**config.mk**
```make
export PLATFORM = asap7
export DESIGN_NAME = simple_cpu_core
export DESIGN_NICKNAME = d
export VERILOG_FILES = /design/src/rtl/simple_cpu_pkg.sv /design/src/rtl/simple_cpu_alu.sv /design/src/rtl/simple_cpu_core.sv
export SDC_FILE = /design/constraint.sdc
export NUM_CORES = 1
export LEC_CHECK = 0
export ABC_AREA = 1
export BUFFER_PORTS_ARGS = -buffer_cell BUFx4_ASAP7_75t_R
export CORE_MARGIN = 2
export CORE_UTILIZATION = 47
export CORNER = WC
export DETAILED_ROUTE_END_ITERATION = 7
export GPL_TIMING_DRIVEN = 1
export PLACE_DENSITY = 0.71
export SKIP_CTS_REPAIR_TIMING = 1
export SLEW_MARGIN = 20
export SYNTH_ARGS = -nofsm -noshare
export SYNTH_HDL_FRONTEND = slang
export SYNTH_SLANG_ARGS = --single-unit
```
**constraint.sdc**
```tcl
# times in ps, capacitances in fF
create_clock -name clk -period 1140 [get_ports clk]
set_input_delay 285 -clock clk [delete_from_list [all_inputs] [get_ports clk]]
set_output_delay 285 -clock clk [all_outputs]
set_load 5 [all_outputs]
```
**src/rtl/simple_cpu_pkg.sv**
```systemverilog
// simple_cpu_pkg: shared widths, opcodes and FSM state encoding for the simple CPU core
package simple_cpu_pkg;
  localparam int DEF_ADDR_W = 8;
  localparam int DEF_DATA_W = 16;
  localparam logic [7:0] OP_NOP  = 8'h00;
  localparam logic [7:0] OP_LDI  = 8'h10;
  localparam logic [7:0] OP_LDM  = 8'h11;
  localparam logic [7:0] OP_ST   = 8'h20;
  localparam logic [7:0] OP_ADDI = 8'h30;
  localparam logic [7:0] OP_ADDM = 8'h31;
  localparam logic [7:0] OP_SUBI = 8'h40;
  localparam logic [7:0] OP_JZ   = 8'h60;
  localparam logic [7:0] OP_JMP  = 8'h70;
  localparam logic [7:0] OP_HALT = 8'hFF;
  localparam logic [1:0] ST_FETCH = 2'd0;
  localparam logic [1:0] ST_EXEC  = 2'd1;
  localparam logic [1:0] ST_HALT  = 2'd2;
endpackage

```
**src/rtl/simple_cpu_alu.sv**
```systemverilog
// simple_cpu_alu: combinational add/subtract at DATA_W+1 bits, carry doubles as borrow on subtract
module simple_cpu_alu
  import simple_cpu_pkg::*;
#(
  parameter int DATA_W = DEF_DATA_W
) (
  input  logic [DATA_W-1:0] a,
  input  logic [DATA_W-1:0] b,
  input  logic              sub,
  output logic [DATA_W-1:0] result,
  output logic              carry
);
  logic [DATA_W:0] wide;
  always_comb begin
    wide = sub ? {1'b0, a} - {1'b0, b} : {1'b0, a} + {1'b0, b};
    result = wide[DATA_W-1:0];
    carry = wide[DATA_W];
  end
endmodule

```
**src/rtl/simple_cpu_core.sv**
```systemverilog
// simple_cpu_core: FETCH/EXEC accumulator sequencer driving a 256x16 single-port RAM
module simple_cpu_core
  import simple_cpu_pkg::*;
#(
  parameter int                ADDR_W   = DEF_ADDR_W,
  parameter int                DATA_W   = DEF_DATA_W,
  parameter logic [ADDR_W-1:0] RESET_PC = '0
) (
  input  logic              clk,
  input  logic              rst,
  input  logic              run,
  input  logic [DATA_W-1:0] mem_rdata,
  output logic              mem_we,
  output logic [ADDR_W-1:0] mem_addr,
  output logic [DATA_W-1:0] mem_wdata,
  output logic [ADDR_W-1:0] pc,
  output logic [DATA_W-1:0] acc,
  output logic              zero,
  output logic              carry,
  output logic              halted,
  output logic              illegal
);
  logic [1:0]        state;
  logic [DATA_W-1:0] ir;
  logic [7:0]        op;
  logic [ADDR_W-1:0] opnd;
  logic [DATA_W-1:0] imm;
  logic [DATA_W-1:0] alu_b;
  logic [DATA_W-1:0] alu_res;
  logic              alu_c;
  always_comb begin
    op = ir[DATA_W-1 -: 8];
    opnd = ir[ADDR_W-1:0];
    imm = {{(DATA_W-8){1'b0}}, ir[7:0]};
    alu_b = (op == OP_ADDM) ? mem_rdata : imm;
    mem_addr = (state == ST_EXEC) ? opnd : pc;
    mem_we = (state == ST_EXEC) && (op == OP_ST) && !rst;
    mem_wdata = acc;
  end
  simple_cpu_alu #(.DATA_W(DATA_W)) u_alu (
    .a(acc),
    .b(alu_b),
    .sub(op == OP_SUBI),
    .result(alu_res),
    .carry(alu_c)
  );
  always_ff @(posedge clk) begin
    if (rst) begin
      pc <= RESET_PC;
      acc <= '0;
      ir <= '0;
      zero <= 1'b0;
      carry <= 1'b0;
      halted <= 1'b0;
      illegal <= 1'b0;
      state <= ST_FETCH;
    end else if (state == ST_FETCH) begin
      if (run) begin
        ir <= mem_rdata;
        pc <= pc + ADDR_W'(1);
        state <= ST_EXEC;
      end
    end else if (state == ST_EXEC) begin
      state <= ST_FETCH;
      case (op)
        OP_NOP, OP_ST: ;
        OP_LDI: begin
          acc <= imm;
          zero <= (imm == '0);
        end
        OP_LDM: begin
          acc <= mem_rdata;
          zero <= (mem_rdata == '0);
        end
        OP_ADDI, OP_ADDM, OP_SUBI: begin
          acc <= alu_res;
          carry <= alu_c;
          zero <= (alu_res == '0);
        end
        OP_JZ: if (zero) pc <= opnd;
        OP_JMP: pc <= opnd;
        OP_HALT: begin
          halted <= 1'b1;
          state <= ST_HALT;
        end
        default: begin
          halted <= 1'b1;
          illegal <= 1'b1;
          state <= ST_HALT;
        end
      endcase
    end
  end
endmodule

```
==> report_table.html, run 1 <==
<table>
<tr><th>Metric</th><th>Value</th></tr>
<tr><th colspan="2">Critical path</th></tr>
<tr><td>Slack of the worst reg-to-reg path</td><td>approximately 56 ps</td></tr>
<tr><td>Capture instance of the worst register-to-register path</td><td>zero$_SDFFE_PP0P_</td></tr>
<tr><td>Worst Reg-to-Reg Cells</td><td>32</td></tr>
<tr><td>Worst Path Required</td><td>between 1000 and 1500 ps</td></tr>
<tr><td>Endpoint type of the worst setup path</td><td>flip-flop</td></tr>
<tr><td>Startpoint type of the worst setup path</td><td>flip-flop</td></tr>
<tr><td>CP Data Arrival Time</td><td>1151 ps</td></tr>
<tr><td>Largest fanout on the critical path</td><td>6</td></tr>
<tr><td>Slowest cell on the critical path</td><td>DFFHQNx1</td></tr>
<tr><td>Startpoint of the worst-slack reg-to-reg timing path</td><td>ir[8]$_SDFFE_PP0P_</td></tr>
<tr><td>Slowest stage delay, CP</td><td>~110 ps</td></tr>
<tr><td>Worst setup path startpoint</td><td>ir[8]$_SDFFE_PP0P_</td></tr>
<tr><td>Crit Path Category</td><td>reg -&gt; reg</td></tr>
<tr><td>Last element of the critical path</td><td>zero$_SDFFE_PP0P_</td></tr>
<tr><th colspan="2">Power and ir drop</th></tr>
<tr><td>Power density of the placed cells</td><td>roughly 1700 nW/µm²</td></tr>
<tr><td>Worst ir drop on vdd</td><td>around 0.57 mV</td></tr>
<tr><td>Leakage</td><td>1220 nW</td></tr>
<tr><th colspan="2">Floorplan</th></tr>
<tr><td>Vertical extent of the die</td><td>16.3 µm</td></tr>
<tr><td>Die Area</td><td>~270 µm²</td></tr>
<tr><td>Placement Rows</td><td>45</td></tr>
<tr><td>Number of top-level design ports</td><td>~70</td></tr>
<tr><td>Initial core utilization</td><td>between 40% and 50%</td></tr>
<tr><td>Standard cell core area</td><td>roughly 150 µm²</td></tr>
<tr><td>Chip Width</td><td>approximately 16 µm</td></tr>
<tr><th colspan="2">Finish</th></tr>
<tr><td>Utilization after layout</td><td>58.2%</td></tr>
<tr><td>Final cell area excluding filler cells</td><td>a little under 90 µm²</td></tr>
<tr><td>Post-layout nets</td><td>813</td></tr>
<tr><td>Footprint of the multi-input gates</td><td>50.3 µm²</td></tr>
<tr><td>Cell Count, Final, Fillers Out</td><td>slightly below 900</td></tr>
<tr><td>Fillcell total</td><td>810</td></tr>
<tr><td>Area of all sequential standard cells</td><td>between 10 and 15 µm²</td></tr>
<tr><td>Fraction of layout cells with a size suffix above 1</td><td>between 30% and 40%</td></tr>
<tr><td>Area growth, synth to finish</td><td>21.0%</td></tr>
<tr><td>Diode insertion count for antenna repair</td><td>0</td></tr>
<tr><th colspan="2">Synth</th></tr>
<tr><td>Seq/Total Area, Yosys</td><td>between 10% and 20%</td></tr>
<tr><td>Post-synthesis adder-cell area fraction</td><td>less than 1%</td></tr>
<tr><td>Synthesized area divided by synthesized cell count</td><td>0.108 µm²</td></tr>
<tr><td>Count of synthesis-stage warnings from yosys</td><td>1</td></tr>
<tr><td>Most numerous cell types in the synthesized netlist</td><td>INVx1 (106), NOR2x1 (67), OAI21x1 (66)</td></tr>
<tr><td>Synth Net Count</td><td>between 600 and 700</td></tr>
<tr><td>Distinct cells, synth</td><td>36</td></tr>
<tr><td>Largest family of logic cells by synthesized area</td><td>compound AO/OA/AOI/OAI gates</td></tr>
<tr><td>Count leader, synth</td><td>INVx1</td></tr>
<tr><td>Mapped Cells</td><td>663</td></tr>
<tr><td>Synth top area share</td><td>roughly a fifth</td></tr>
<tr><td>Commonest register cell after synthesis</td><td>DFFHQNx1</td></tr>
<tr><td>Most area-consuming cells after synthesis</td><td>DFFHQNx1 (19%), OAI21x1 (11%), AOI21x1 (8.8%), NOR2x1 (8.2%), OA21x2 (7.7%)</td></tr>
<tr><td>Post-synth ARST share</td><td>0%</td></tr>
<tr><td>Cell area after synthesis</td><td>71.6 µm²</td></tr>
<tr><td>Area fraction in compound gates after synthesis</td><td>between 30% and 40%</td></tr>
<tr><td>Xor and xnor fraction of the mapped netlist area</td><td>~3.1%</td></tr>
<tr><td>Area share of and/or/nand/nor cells after synthesis</td><td>between 20 and 30%</td></tr>
<tr><td>Number of synthesized register bits</td><td>46</td></tr>
<tr><td>Area leader, netlist</td><td>DFFHQNx1</td></tr>
<tr><th colspan="2">Timing</th></tr>
<tr><td>Relative max-transition margin</td><td>between 30% and 40%</td></tr>
<tr><td>Number of setup violations in the final report</td><td>0</td></tr>
<tr><td>Minimum period implied by the final worst setup slack</td><td>1084 ps</td></tr>
<tr><td>Maximum clock rate</td><td>0.922 GHz</td></tr>
<tr><td>Hold Violations, Final</td><td>0</td></tr>
<tr><td>Transition time at the pin with the least slew margin</td><td>between 200 and 250 ps</td></tr>
<tr><td>Number of max-slew violations in the final report</td><td>0</td></tr>
<tr><td>Period utilization</td><td>95.1%</td></tr>
<tr><td>Final worst clock skew</td><td>5.99 ps</td></tr>
<tr><th colspan="2">Clock network</th></tr>
<tr><td>TritonCTS clock tree</td><td>built</td></tr>
<tr><td>Deepest clock path buffer count</td><td>2</td></tr>
<tr><td>Count of H-tree levels built during CTS</td><td>2</td></tr>
<tr><td>Insertion delay of the later-clocked pin in the worst-skew pair</td><td>roughly 85 ps</td></tr>
<tr><td>Sink Count</td><td>46</td></tr>
<tr><td>Root buf cell</td><td>BUFx4</td></tr>
<tr><td>Clock transition at the registers of the reported paths</td><td>about 40 ps</td></tr>
<tr><td>Clock buffers created by TritonCTS</td><td>5</td></tr>
<tr><th colspan="2">Global routing</th></tr>
<tr><td>Overall fraction of global-route tracks in use</td><td>under 10%</td></tr>
<tr><td>Maximum number of pins on one net before global-route repair</td><td>40</td></tr>
<tr><td>GRT Residual Overflow</td><td>0</td></tr>
<tr><td>Number of global-route vias before repair</td><td>between 5k and 6k</td></tr>
<tr><td>Global-route wire length before repair</td><td>between 2 and 3 mm</td></tr>
<tr><th colspan="2">Detailed routing</th></tr>
<tr><td>Number of nets with antenna violations after detailed routing</td><td>0</td></tr>
<tr><td>Router iterations before antenna repair</td><td>4</td></tr>
<tr><td>M4 wire len</td><td>between 150 and 200 µm</td></tr>
<tr><td>Highest routed metal layer</td><td>M5</td></tr>
<tr><td>Violation count after the first detailed-routing iteration</td><td>156</td></tr>
<tr><td>Post-detailed-route wirelength per cell</td><td>between 1.5 and 2 µm</td></tr>
<tr><td>Post-detailed-route DRC marker count</td><td>0</td></tr>
<tr><td>Sum of routed wire length over all layers</td><td>about 1.8 mm</td></tr>
<tr><td>DRT M2 WL</td><td>approximately 630 µm</td></tr>
<tr><td>DR vias</td><td>slightly above 6k</td></tr>
<tr><td>Vias per cell</td><td>6.94</td></tr>
<tr><td>Routed length on M3</td><td>905 µm</td></tr>
<tr><th colspan="2">Worst hold path</th></tr>
<tr><td>Path class of the lowest-slack min-delay path</td><td>reg -&gt; reg</td></tr>
<tr><th colspan="2">Placed design</th></tr>
<tr><td>Area post-placement</td><td>approximately 83 µm²</td></tr>
<tr><td>Placer's final routability congestion estimate</td><td>~0.56</td></tr>
<tr><td>I/O Buffers</td><td>71</td></tr>
<tr><td>Detailed-placement wirelength estimate</td><td>between 1 and 1.5 mm</td></tr>
<tr><td>Total placed cells including tap cells</td><td>around 850</td></tr>
<tr><th colspan="2">Run status</th></tr>
<tr><td>Status</td><td>finished, final reports clean</td></tr>
<tr><th colspan="2">Flow run</th></tr>
<tr><td>Count of max-cap constraint violations</td><td>0</td></tr>
</table>
worst min-delay path by stage:
stage	start	endpoint	slack, ps	depth (start not counted)
4_1_cts	illegal$_SDFFE_PP0P_	illegal$_SDFFE_PP0P_	79	1
5_1_grt	illegal$_SDFFE_PP0P_	illegal$_SDFFE_PP0P_	85	1
2_1_floorplan	illegal$_SDFFE_PP0P_	illegal$_SDFFE_PP0P_	76	1
3_3_place_gp	illegal$_SDFFE_PP0P_	illegal$_SDFFE_PP0P_	79	1
3_5_place_dp	illegal$_SDFFE_PP0P_	illegal$_SDFFE_PP0P_	79	1
6_report	illegal$_SDFFE_PP0P_	illegal$_SDFFE_PP0P_	79	1
where the power goes:
group	internal (W)	switching [W]
clock	0.0000138	0.0000127
sequential	0.0000405	0.00000207
combinational	0.0000324	0.0000443
area by class of cell:
class | count | area share, %
multi-input combinational | 464 | 58.1
timing repair buffer | 162 | 16.4
sequential | 46 | 15.5
inverter | 112 | 5.84
tap | 90 | 3.03
clock buffer | 7 | 1.18
metrics by stage:
stage	hold slack, ps	worst slack [ps]	total power (W)	TNS, ps
2_1_floorplan	76.3	-8.99	0.000102	-8.99
3_3_place_gp	79.3	-24.6	0.000119	-24.6
3_5_place_dp	79.3	-36.2	0.000120	-36.2
4_1_cts	79.4	-11.3	0.000145	-11.3
5_1_grt	84.7	-0.966	0.000152	-0.966
6_report	79.0	55.7	0.000147	0
cells by family (layout without fill, tap and decap cells):
family | count (synthesis) | in the layout
buffers and inverters | 155 | 281
DFF | 46 | 46
AOI/OAI and AO/OA | 242 | 242
adders and majority gates | 3 | 3
xor gates and xnor gates | 14 | 14
and+or+nand+nor | 203 | 205
placed cells by master, fill, tap and decap left out, types with 8 or more instances in the layout:
master	n
OAI21x1	66
NAND3x1	12
INVx1	103
AND2x2	24
DFFHQNx1	46
AO21x1	41
OR3x1	9
NAND2x1	48
AO221x1	8
AND3x1	12
NOR2x1	64
OA211x2	9
NAND2x2	9
OA21x2	54
XOR2x2	12
BUFx2	82
BUFx4	76
AOI21x1	54
critical path, delay by kind of cell (launching register included):
family                   cells  cell delay, ps
buffers and inverters        6             200
adder cells (fa/ha/maj)      1              86
AO/OA/AOI/OAI               10             249
flip-flops                   1             107
AND/OR/NAND/NOR             15             418
state kept, by name, summed over array words and instances (netlist names):
register  cells
acc          16
carry         1
halted        1
illegal       1
ir           16
pc            8
state         2
zero          1
layer usage:
layer,vias to the layer above,global-route usage (%)
M7,-,0
M5,0,1.32
M2,3269,16.9
M1,2431,-
M4,54,2.22
M3,361,17.0
M6,0,0
Power figures use the tool's default switching activity.
==> inputs of run 2 (changes only) <==
--- a/config.mk
+++ b/config.mk
@@ -12,7 +12,7 @@
 export CORNER = WC
 export DETAILED_ROUTE_END_ITERATION = 7
 export GPL_TIMING_DRIVEN = 1
-export PLACE_DENSITY = 0.71
+export PLACE_DENSITY = 0.69
 export SKIP_CTS_REPAIR_TIMING = 1
 export SLEW_MARGIN = 20
 export SYNTH_ARGS = -nofsm -noshare
==> constraint.sdc (replaced) <==
# times in ps, capacitances in fF
create_clock -name clk -period 1310 [get_ports clk]
set_input_delay 327.5 -clock clk [delete_from_list [all_inputs] [get_ports clk]]
set_output_delay 327.5 -clock clk [all_outputs]
set_load 5 [all_outputs]
==> report_table.html, run 2 (synthesis results as in run 1) <==
<table>
<tr><th>Metric</th><th>Value</th></tr>
<tr><th colspan="2">Critical path</th></tr>
<tr><td>Startpoint type of the worst setup path</td><td>flip-flop (unchanged)</td></tr>
<tr><td>Slack of the worst reg-to-reg path</td><td>88 ps (was 56 ps)</td></tr>
<tr><td>Worst Path Required</td><td>1380 ps (was 1206 ps)</td></tr>
<tr><td>CP Data Arrival Time</td><td>1291 ps (was 1151 ps)</td></tr>
<tr><td>Startpoint of the worst-slack reg-to-reg timing path</td><td>ir[13]$_SDFFE_PP0P_ (was ir[8]$_SDFFE_PP0P_)</td></tr>
<tr><td>Worst Reg-to-Reg Cells</td><td>32 (unchanged)</td></tr>
<tr><td>Largest fanout on the critical path</td><td>13 (was 6)</td></tr>
<tr><td>Last element of the critical path</td><td>zero$_SDFFE_PP0P_ (unchanged)</td></tr>
<tr><td>Worst setup path startpoint</td><td>ir[13]$_SDFFE_PP0P_ (was ir[8]$_SDFFE_PP0P_)</td></tr>
<tr><td>Slowest cell on the critical path</td><td>DFFHQNx1 (unchanged)</td></tr>
<tr><td>Capture instance of the worst register-to-register path</td><td>zero$_SDFFE_PP0P_ (unchanged)</td></tr>
<tr><td>Endpoint type of the worst setup path</td><td>flip-flop (unchanged)</td></tr>
<tr><td>Slowest stage delay, CP</td><td>125 ps (was 107 ps)</td></tr>
<tr><td>Crit Path Category</td><td>reg -&gt; reg (unchanged)</td></tr>
<tr><th colspan="2">Finish</th></tr>
<tr><td>Post-layout nets</td><td>739 (was 813)</td></tr>
<tr><td>Diode insertion count for antenna repair</td><td>0 (unchanged)</td></tr>
<tr><td>Commonest non-fill, non-tap cells in the layout</td><td>INVx1 (105), BUFx4 (76), NOR2x1 (67) (was INVx1 (103), BUFx2 (82), BUFx4 (76))</td></tr>
<tr><td>Most common cell after layout, fill and taps aside</td><td>INVx1 (unchanged)</td></tr>
<tr><td>Final cell area excluding filler cells</td><td>80.6 µm² (was 86.6 µm²)</td></tr>
<tr><td>Fraction of layout cells with a size suffix above 1</td><td>30.7% (was 37.9%)</td></tr>
<tr><td>Area growth, synth to finish</td><td>12.6% (was 21.0%)</td></tr>
<tr><td>Top Registers</td><td>acc (16), ir (16), pc (8) (unchanged)</td></tr>
<tr><th colspan="2">Timing</th></tr>
<tr><td>Unrepaired setup endpoints after global routing</td><td>false</td></tr>
<tr><td>Number of setup violations in the final report</td><td>0 (unchanged)</td></tr>
<tr><td>Transition time at the pin with the least slew margin</td><td>217 ps (was 218 ps)</td></tr>
<tr><td>Hold slack final</td><td>78.2 ps (was 79.0 ps)</td></tr>
<tr><td>Period utilization</td><td>93.3% (was 95.1%)</td></tr>
<tr><td>Minimum period implied by the final worst setup slack</td><td>1222 ps (was 1084 ps)</td></tr>
<tr><td>Number of max-slew violations in the final report</td><td>0 (unchanged)</td></tr>
<tr><td>Relative max-transition margin</td><td>32.3% (was 32.0%)</td></tr>
<tr><td>Hold Violations, Final</td><td>0 (unchanged)</td></tr>
<tr><td>Final worst clock skew</td><td>4.89 ps (was 5.99 ps)</td></tr>
<tr><td>Total negative slack</td><td>0 ps (unchanged)</td></tr>
<tr><td>Maximum clock rate</td><td>0.819 GHz (was 0.922 GHz)</td></tr>
<tr><th colspan="2">Power and ir drop</th></tr>
<tr><td>Switching power summed over all nets</td><td>0.0000497 W (was 0.0000591 W)</td></tr>
<tr><td>P_int</td><td>0.0000704 W (was 0.0000867 W)</td></tr>
<tr><td>Proportion of power drawn by the clock network</td><td>19.2% (was 18.0%)</td></tr>
<tr><td>Worst ir drop on vdd</td><td>0.462 mV (was 0.573 mV)</td></tr>
<tr><td>Leakage</td><td>1110 nW (was 1220 nW)</td></tr>
<tr><td>Switching part of the total power</td><td>41.0% (was 40.2%)</td></tr>
<tr><td>Power density of the placed cells</td><td>1500 nW/µm² (was 1700 nW/µm²)</td></tr>
<tr><td>Combinational group share of total power</td><td>50.0% (was 52.9%)</td></tr>
<tr><td>Flop pwr share</td><td>30.7% (was 29.1%)</td></tr>
<tr><th colspan="2">Clock network</th></tr>
<tr><td>Clock transition at the registers of the reported paths</td><td>42 ps (was 40 ps)</td></tr>
<tr><td>Sink Count</td><td>46 (unchanged)</td></tr>
<tr><td>Insertion delay of the later-clocked pin in the worst-skew pair</td><td>85 ps (about the same)</td></tr>
<tr><td>Deepest clock path buffer count</td><td>2 (unchanged)</td></tr>
<tr><td>TritonCTS clock tree</td><td>built (unchanged)</td></tr>
<tr><td>Root buf cell</td><td>BUFx4 (unchanged)</td></tr>
<tr><td>Clock buffers created by TritonCTS</td><td>5 (unchanged)</td></tr>
<tr><td>Count of H-tree levels built during CTS</td><td>2 (unchanged)</td></tr>
<tr><th colspan="2">Floorplan</th></tr>
<tr><td>Standard cell core area</td><td>149 µm² (unchanged)</td></tr>
<tr><td>Initial core utilization</td><td>48.1% (unchanged)</td></tr>
<tr><td>Die Area</td><td>267 µm² (unchanged)</td></tr>
<tr><td>Chip Width</td><td>16.3 µm (unchanged)</td></tr>
<tr><td>Placement Rows</td><td>45 (unchanged)</td></tr>
<tr><td>Number of top-level design ports</td><td>72 (unchanged)</td></tr>
<tr><td>Vertical extent of the die</td><td>16.3 µm (unchanged)</td></tr>
<tr><th colspan="2">Global routing</th></tr>
<tr><td>Overall fraction of global-route tracks in use</td><td>7.82% (was 7.81%)</td></tr>
<tr><td>Global-route wire length before repair</td><td>2.75 mm (about the same)</td></tr>
<tr><td>GRT Residual Overflow</td><td>0 (unchanged)</td></tr>
<tr><td>Maximum number of pins on one net before global-route repair</td><td>40 (unchanged)</td></tr>
<tr><td>Number of global-route vias before repair</td><td>5373 (was 5572)</td></tr>
<tr><th colspan="2">Placed design</th></tr>
<tr><td>Area post-placement</td><td>79.2 µm² (was 83.5 µm²)</td></tr>
<tr><td>Placer's final routability congestion estimate</td><td>0.578 (was 0.564)</td></tr>
<tr><td>I/O Buffers</td><td>71 (unchanged)</td></tr>
<tr><td>Detailed-placement wirelength estimate</td><td>1.41 mm (was 1.42 mm)</td></tr>
<tr><th colspan="2">Worst hold path</th></tr>
<tr><td>Path class of the lowest-slack min-delay path</td><td>reg -&gt; reg (unchanged)</td></tr>
<tr><td>Min-delay src</td><td>illegal$_SDFFE_PP0P_ (unchanged)</td></tr>
<tr><th colspan="2">Flow run</th></tr>
<tr><td>Count of max-cap constraint violations</td><td>0 (unchanged)</td></tr>
<tr><th colspan="2">Detailed routing</th></tr>
<tr><td>Violation count after the first detailed-routing iteration</td><td>137 (was 156)</td></tr>
<tr><td>Post-detailed-route wirelength per cell</td><td>2.12 µm (was 1.99 µm)</td></tr>
<tr><td>Sum of routed wire length over all layers</td><td>1.71 mm (was 1.76 mm)</td></tr>
<tr><td>DR vias</td><td>5759 (was 6115)</td></tr>
<tr><td>Vias per cell</td><td>7.14 (was 6.94)</td></tr>
<tr><td>Post-detailed-route DRC marker count</td><td>0 (unchanged)</td></tr>
<tr><td>Number of nets with antenna violations after detailed routing</td><td>0 (unchanged)</td></tr>
<tr><td>Router iterations before antenna repair</td><td>3 (was 4)</td></tr>
<tr><th colspan="2">Run status</th></tr>
<tr><td>Status</td><td>finished, final reports clean (unchanged)</td></tr>
</table>
## run 2: how the worst min path moves through the flow
stage	to	depth (start not counted)
after floorplan	illegal$_SDFFE_PP0P_	1
after global placement	illegal$_SDFFE_PP0P_	1
after detailed placement	illegal$_SDFFE_PP0P_	1
after CTS	illegal$_SDFFE_PP0P_	1
after global routing	illegal$_SDFFE_PP0P_	1
final	illegal$_SDFFE_PP0P_	1
## run 2: power by group through the flow
stage,clock (W),combinational [W],sequential [W]
final,0.0000233,0.0000606,0.0000372
after CTS,0.0000234,0.0000605,0.0000373
after detailed placement,0,0.0000603,0.0000386
after global placement,0,0.0000597,0.0000386
after global routing,0.0000244,0.0000636,0.0000374
after floorplan,0,0.0000504,0.0000384
## run 2: through the flow
| step | util [%] | power (W) | setup slack, ps | instances |
|---|---|---|---|---|
| CTS | 53.8 | 0.000121 | 87.6 | 803 |
| global placement | 53.2 | 0.0000983 | 47.4 | 796 |
| finish | 54.1 | 0.000121 | 88.3 | 807 |
| detailed placement | 53.2 | 0.0000989 | 29.5 | 796 |
| floorplan | - | 0.0000887 | 106 | 663 |
| global route | 54.1 | 0.000125 | 12.7 | 807 |
## run 2: layer usage
| metal | up-vias | global-route usage (%) | wire (µm) |
|---|---|---|---|
| M7 | - | 0 | 0 |
| M6 | 0 | 0 | 0 |
| M5 | 0 | 1.80 | 61 |
| M4 | 54 | 2.18 | 184 |
| M3 | 320 | 16.2 | 843 |
| M2 | 3104 | 17.5 | 623 |
| M1 | 2281 | - | - |
## run 2: area by class of cell
cell class | instances | area (µm²)
timing repair buffer | 90 | 8.78
fill | 806 | 68.3
tap | 90 | 2.62
inverter | 112 | 5.03
clock buffer | 7 | 1.02
sequential | 46 | 13.4
multi-input combinational | 462 | 49.8
## run 2: critical path, delay by kind of cell (launching register included)
kind                     cells  cell delay, ps
AO/OA/AOI/OAI               10             268
adder cells (fa/ha/maj)      1              94
buffers and inverters        4             123
flip-flops                   1             125
AND/OR/NAND/NOR             17             588
==> inputs of run 3 (changes only) <==
==> constraint.sdc (replaced) <==
# times in ps, capacitances in fF
create_clock -name clk -period 1220 [get_ports clk]
set_input_delay 305 -clock clk [delete_from_list [all_inputs] [get_ports clk]]
set_output_delay 305 -clock clk [all_outputs]
set_load 5 [all_outputs]
==> report_table.html, run 3 (synthesis results as in run 1) <==
<table>
<tr><th>Metric</th><th>Value</th></tr>
<tr><th colspan="2">Finish</th></tr>
<tr><td>Cell Count, Final, Fillers Out</td><td>826 (was 807)</td></tr>
<tr><td>Diode insertion count for antenna repair</td><td>0 (unchanged)</td></tr>
<tr><td>Most common cell after layout, fill and taps aside</td><td>INVx1 (unchanged)</td></tr>
<tr><td>Post-layout nets</td><td>757 (was 739)</td></tr>
<tr><td>Area growth, synth to finish</td><td>14.0% (was 12.6%)</td></tr>
<tr><td>Top Registers</td><td>acc (16), ir (16), pc (8) (unchanged)</td></tr>
<tr><td>Fraction of layout cells with a size suffix above 1</td><td>32.6% (was 30.7%)</td></tr>
<tr><td>Commonest non-fill, non-tap cells in the layout</td><td>INVx1 (105), BUFx4 (76), NOR2x1 (67) (unchanged)</td></tr>
<tr><td>Final cell area excluding filler cells</td><td>81.6 µm² (was 80.6 µm²)</td></tr>
<tr><td>Utilization after layout</td><td>54.8% (was 54.1%)</td></tr>
<tr><th colspan="2">Clock network</th></tr>
<tr><td>Sink Count</td><td>46 (unchanged)</td></tr>
<tr><td>Count of H-tree levels built during CTS</td><td>2 (unchanged)</td></tr>
<tr><td>Deepest clock path buffer count</td><td>2 (unchanged)</td></tr>
<tr><td>Clock transition at the registers of the reported paths</td><td>39 ps (was 42 ps)</td></tr>
<tr><td>Root buf cell</td><td>BUFx4 (unchanged)</td></tr>
<tr><td>Clock buffers created by TritonCTS</td><td>5 (unchanged)</td></tr>
<tr><td>TritonCTS clock tree</td><td>built (unchanged)</td></tr>
<tr><td>Insertion delay of the later-clocked pin in the worst-skew pair</td><td>86 ps (was 85 ps)</td></tr>
<tr><th colspan="2">Timing</th></tr>
<tr><td>Final WS setup</td><td>68.8 ps (was 88.3 ps)</td></tr>
<tr><td>Minimum period implied by the final worst setup slack</td><td>1151 ps (was 1222 ps)</td></tr>
<tr><td>Hold Violations, Final</td><td>0 (unchanged)</td></tr>
<tr><td>Unrepaired setup endpoints after global routing</td><td>false (unchanged)</td></tr>
<tr><td>Transition time at the pin with the least slew margin</td><td>220 ps (was 217 ps)</td></tr>
<tr><td>Period utilization</td><td>94.4% (was 93.3%)</td></tr>
<tr><td>Number of setup violations in the final report</td><td>0 (unchanged)</td></tr>
<tr><td>Final worst clock skew</td><td>6.37 ps (was 4.89 ps)</td></tr>
<tr><td>Number of max-slew violations in the final report</td><td>0 (unchanged)</td></tr>
<tr><td>Relative max-transition margin</td><td>31.1% (was 32.3%)</td></tr>
<tr><td>Maximum clock rate</td><td>0.869 GHz (was 0.819 GHz)</td></tr>
<tr><th colspan="2">Power and ir drop</th></tr>
<tr><td>Final Total Pwr</td><td>0.000127 W (was 0.000121 W)</td></tr>
<tr><td>Leakage</td><td>1120 nW (was 1110 nW)</td></tr>
<tr><td>Worst ir drop on vdd</td><td>0.528 mV (was 0.462 mV)</td></tr>
<tr><td>Power density of the placed cells</td><td>1550 nW/µm² (was 1500 nW/µm²)</td></tr>
<tr><th colspan="2">Critical path</th></tr>
<tr><td>Startpoint type of the worst setup path</td><td>flip-flop (unchanged)</td></tr>
<tr><td>CP Data Arrival Time</td><td>1217 ps (was 1291 ps)</td></tr>
<tr><td>Endpoint type of the worst setup path</td><td>flip-flop (unchanged)</td></tr>
<tr><td>Slowest cell on the critical path</td><td>DFFHQNx1 (unchanged)</td></tr>
<tr><td>Worst Reg-to-Reg Cells</td><td>30 (was 32)</td></tr>
<tr><td>Capture instance of the worst register-to-register path</td><td>zero$_SDFFE_PP0P_ (unchanged)</td></tr>
<tr><td>Largest fanout on the critical path</td><td>15 (was 13)</td></tr>
<tr><td>Worst Path Required</td><td>1286 ps (was 1380 ps)</td></tr>
<tr><td>Slack of the worst reg-to-reg path</td><td>69 ps (was 88 ps)</td></tr>
<tr><td>Slowest stage delay, CP</td><td>111 ps (was 125 ps)</td></tr>
<tr><td>Startpoint of the worst-slack reg-to-reg timing path</td><td>ir[12]$_SDFFE_PP0P_ (was ir[13]$_SDFFE_PP0P_)</td></tr>
<tr><td>Worst path most repeated cell</td><td>OAI21x1</td></tr>
<tr><td>Crit Path Category</td><td>reg -&gt; reg (unchanged)</td></tr>
<tr><th colspan="2">Placed design</th></tr>
<tr><td>Area post-placement</td><td>80.5 µm² (was 79.2 µm²)</td></tr>
<tr><td>Pre-CTS setup slack</td><td>-8.28 ps (was 29.5 ps)</td></tr>
<tr><td>Placer's final routability congestion estimate</td><td>0.570 (was 0.578)</td></tr>
<tr><td>Total placed cells including tap cells</td><td>814 (was 796)</td></tr>
<tr><td>Detailed-placement wirelength estimate</td><td>1.42 mm (was 1.41 mm)</td></tr>
<tr><td>I/O Buffers</td><td>71 (unchanged)</td></tr>
<tr><th colspan="2">Worst hold path</th></tr>
<tr><td>Depth of the worst hold-timing path</td><td>1 (unchanged)</td></tr>
<tr><td>Worst-case hold path end point</td><td>illegal$_SDFFE_PP0P_ (unchanged)</td></tr>
<tr><td>Min-delay src</td><td>illegal$_SDFFE_PP0P_ (unchanged)</td></tr>
<tr><td>Path class of the lowest-slack min-delay path</td><td>reg -&gt; reg (unchanged)</td></tr>
<tr><th colspan="2">Global routing</th></tr>
<tr><td>Number of global-route vias before repair</td><td>5525 (was 5373)</td></tr>
<tr><td>GRT Residual Overflow</td><td>0 (unchanged)</td></tr>
<tr><td>Maximum number of pins on one net before global-route repair</td><td>40 (unchanged)</td></tr>
<tr><td>Overall fraction of global-route tracks in use</td><td>7.75% (was 7.82%)</td></tr>
<tr><td>Global-route wire length before repair</td><td>2.73 mm (was 2.75 mm)</td></tr>
<tr><th colspan="2">Floorplan</th></tr>
<tr><td>Placement Rows</td><td>45 (unchanged)</td></tr>
<tr><td>Initial core utilization</td><td>48.1% (unchanged)</td></tr>
<tr><td>Chip Width</td><td>16.3 µm (unchanged)</td></tr>
<tr><td>Number of top-level design ports</td><td>72 (unchanged)</td></tr>
<tr><td>Vertical extent of the die</td><td>16.3 µm (unchanged)</td></tr>
<tr><td>Standard cell core area</td><td>149 µm² (unchanged)</td></tr>
<tr><td>Die Area</td><td>267 µm² (unchanged)</td></tr>
<tr><th colspan="2">Detailed routing</th></tr>
<tr><td>Sum of routed wire length over all layers</td><td>1.72 mm (was 1.71 mm)</td></tr>
<tr><td>Violation count after the first detailed-routing iteration</td><td>83 (was 137)</td></tr>
<tr><td>Vias per cell</td><td>7.14 (about the same)</td></tr>
<tr><td>Number of nets with antenna violations after detailed routing</td><td>0 (unchanged)</td></tr>
<tr><td>DR vias</td><td>5898 (was 5759)</td></tr>
<tr><td>Post-detailed-route DRC marker count</td><td>0 (unchanged)</td></tr>
<tr><td>Post-detailed-route wirelength per cell</td><td>2.08 µm (was 2.12 µm)</td></tr>
<tr><td>Router iterations before antenna repair</td><td>4 (was 3)</td></tr>
<tr><th colspan="2">Run status</th></tr>
<tr><td>Status</td><td>finished, final reports clean (unchanged)</td></tr>
<tr><th colspan="2">Flow run</th></tr>
<tr><td>Count of max-cap constraint violations</td><td>0 (unchanged)</td></tr>
</table>
run 3: layout make-up:
type                    count  area, µm²
multi-input cells         462       49.8
inverters                 112       5.03
repair buffers            108       10.1
clock inverters             1     0.0729
flip-flops and latches     46       13.4
fillers                   816       67.3
well taps                  90       2.62
clock buffers               7      0.656
run 3: how the worst max path moves through the flow:
stage,from,end,slack (ps),cells after the start
floorplan,mem_rdata[4],zero$_SDFFE_PP0P_,38,27
global placement,mem_rdata[0],zero$_SDFFE_PP0P_,6,27
detailed placement,mem_rdata[1],zero$_SDFFE_PP0P_,-8,29
CTS,ir[13]$_SDFFE_PP0P_,zero$_SDFFE_PP0P_,61,30
global route,ir[12]$_SDFFE_PP0P_,zero$_SDFFE_PP0P_,8,30
finish,ir[12]$_SDFFE_PP0P_,zero$_SDFFE_PP0P_,69,30
run 3: report_power, final:
group / internal (W) / leakage (nW) / switching [W] / total [W]
Sequential: 0.0000379 / 123 / 0.00000195 / 0.0000399
Clock: 0.00000734 / 11.2 / 0.0000120 / 0.0000194
Combinational: 0.0000267 / 985 / 0.0000398 / 0.0000675
run 3: critical path: cells and delay by family, from the launching register on:
family                     cells  cell delay (ps)
adders and majority gates      1               92
buffers and inverters          2              109
DFF                            1              111
xor gates and xnor gates       1               56
and+or+nand+nor               16              489
AOI/OAI and AO/OA             10              266
run 3: layer usage:
metal	vias up	GRT usage, %	wire, µm	part of all wire [%]
M7	-	0	0	0
M5	0	1.55	54	3.1
M2	3227	16.9	644	38
M1	2318	-	-	-
M3	304	16.6	861	50
M4	49	2.21	156	9.1
M6	0	0	0	0
run 3: through the flow:
| step | hold slack (ps) | TNS (ps) |
|---|---|---|
| 2_1_floorplan | 76.3 | 0 |
| 3_3_place_gp | 78.7 | 0 |
| 3_5_place_dp | 80.3 | -8.28 |
| 4_1_cts | 80.3 | 0 |
| 5_1_grt | 81.5 | 0 |
| 6_report | 78.6 | 0 |
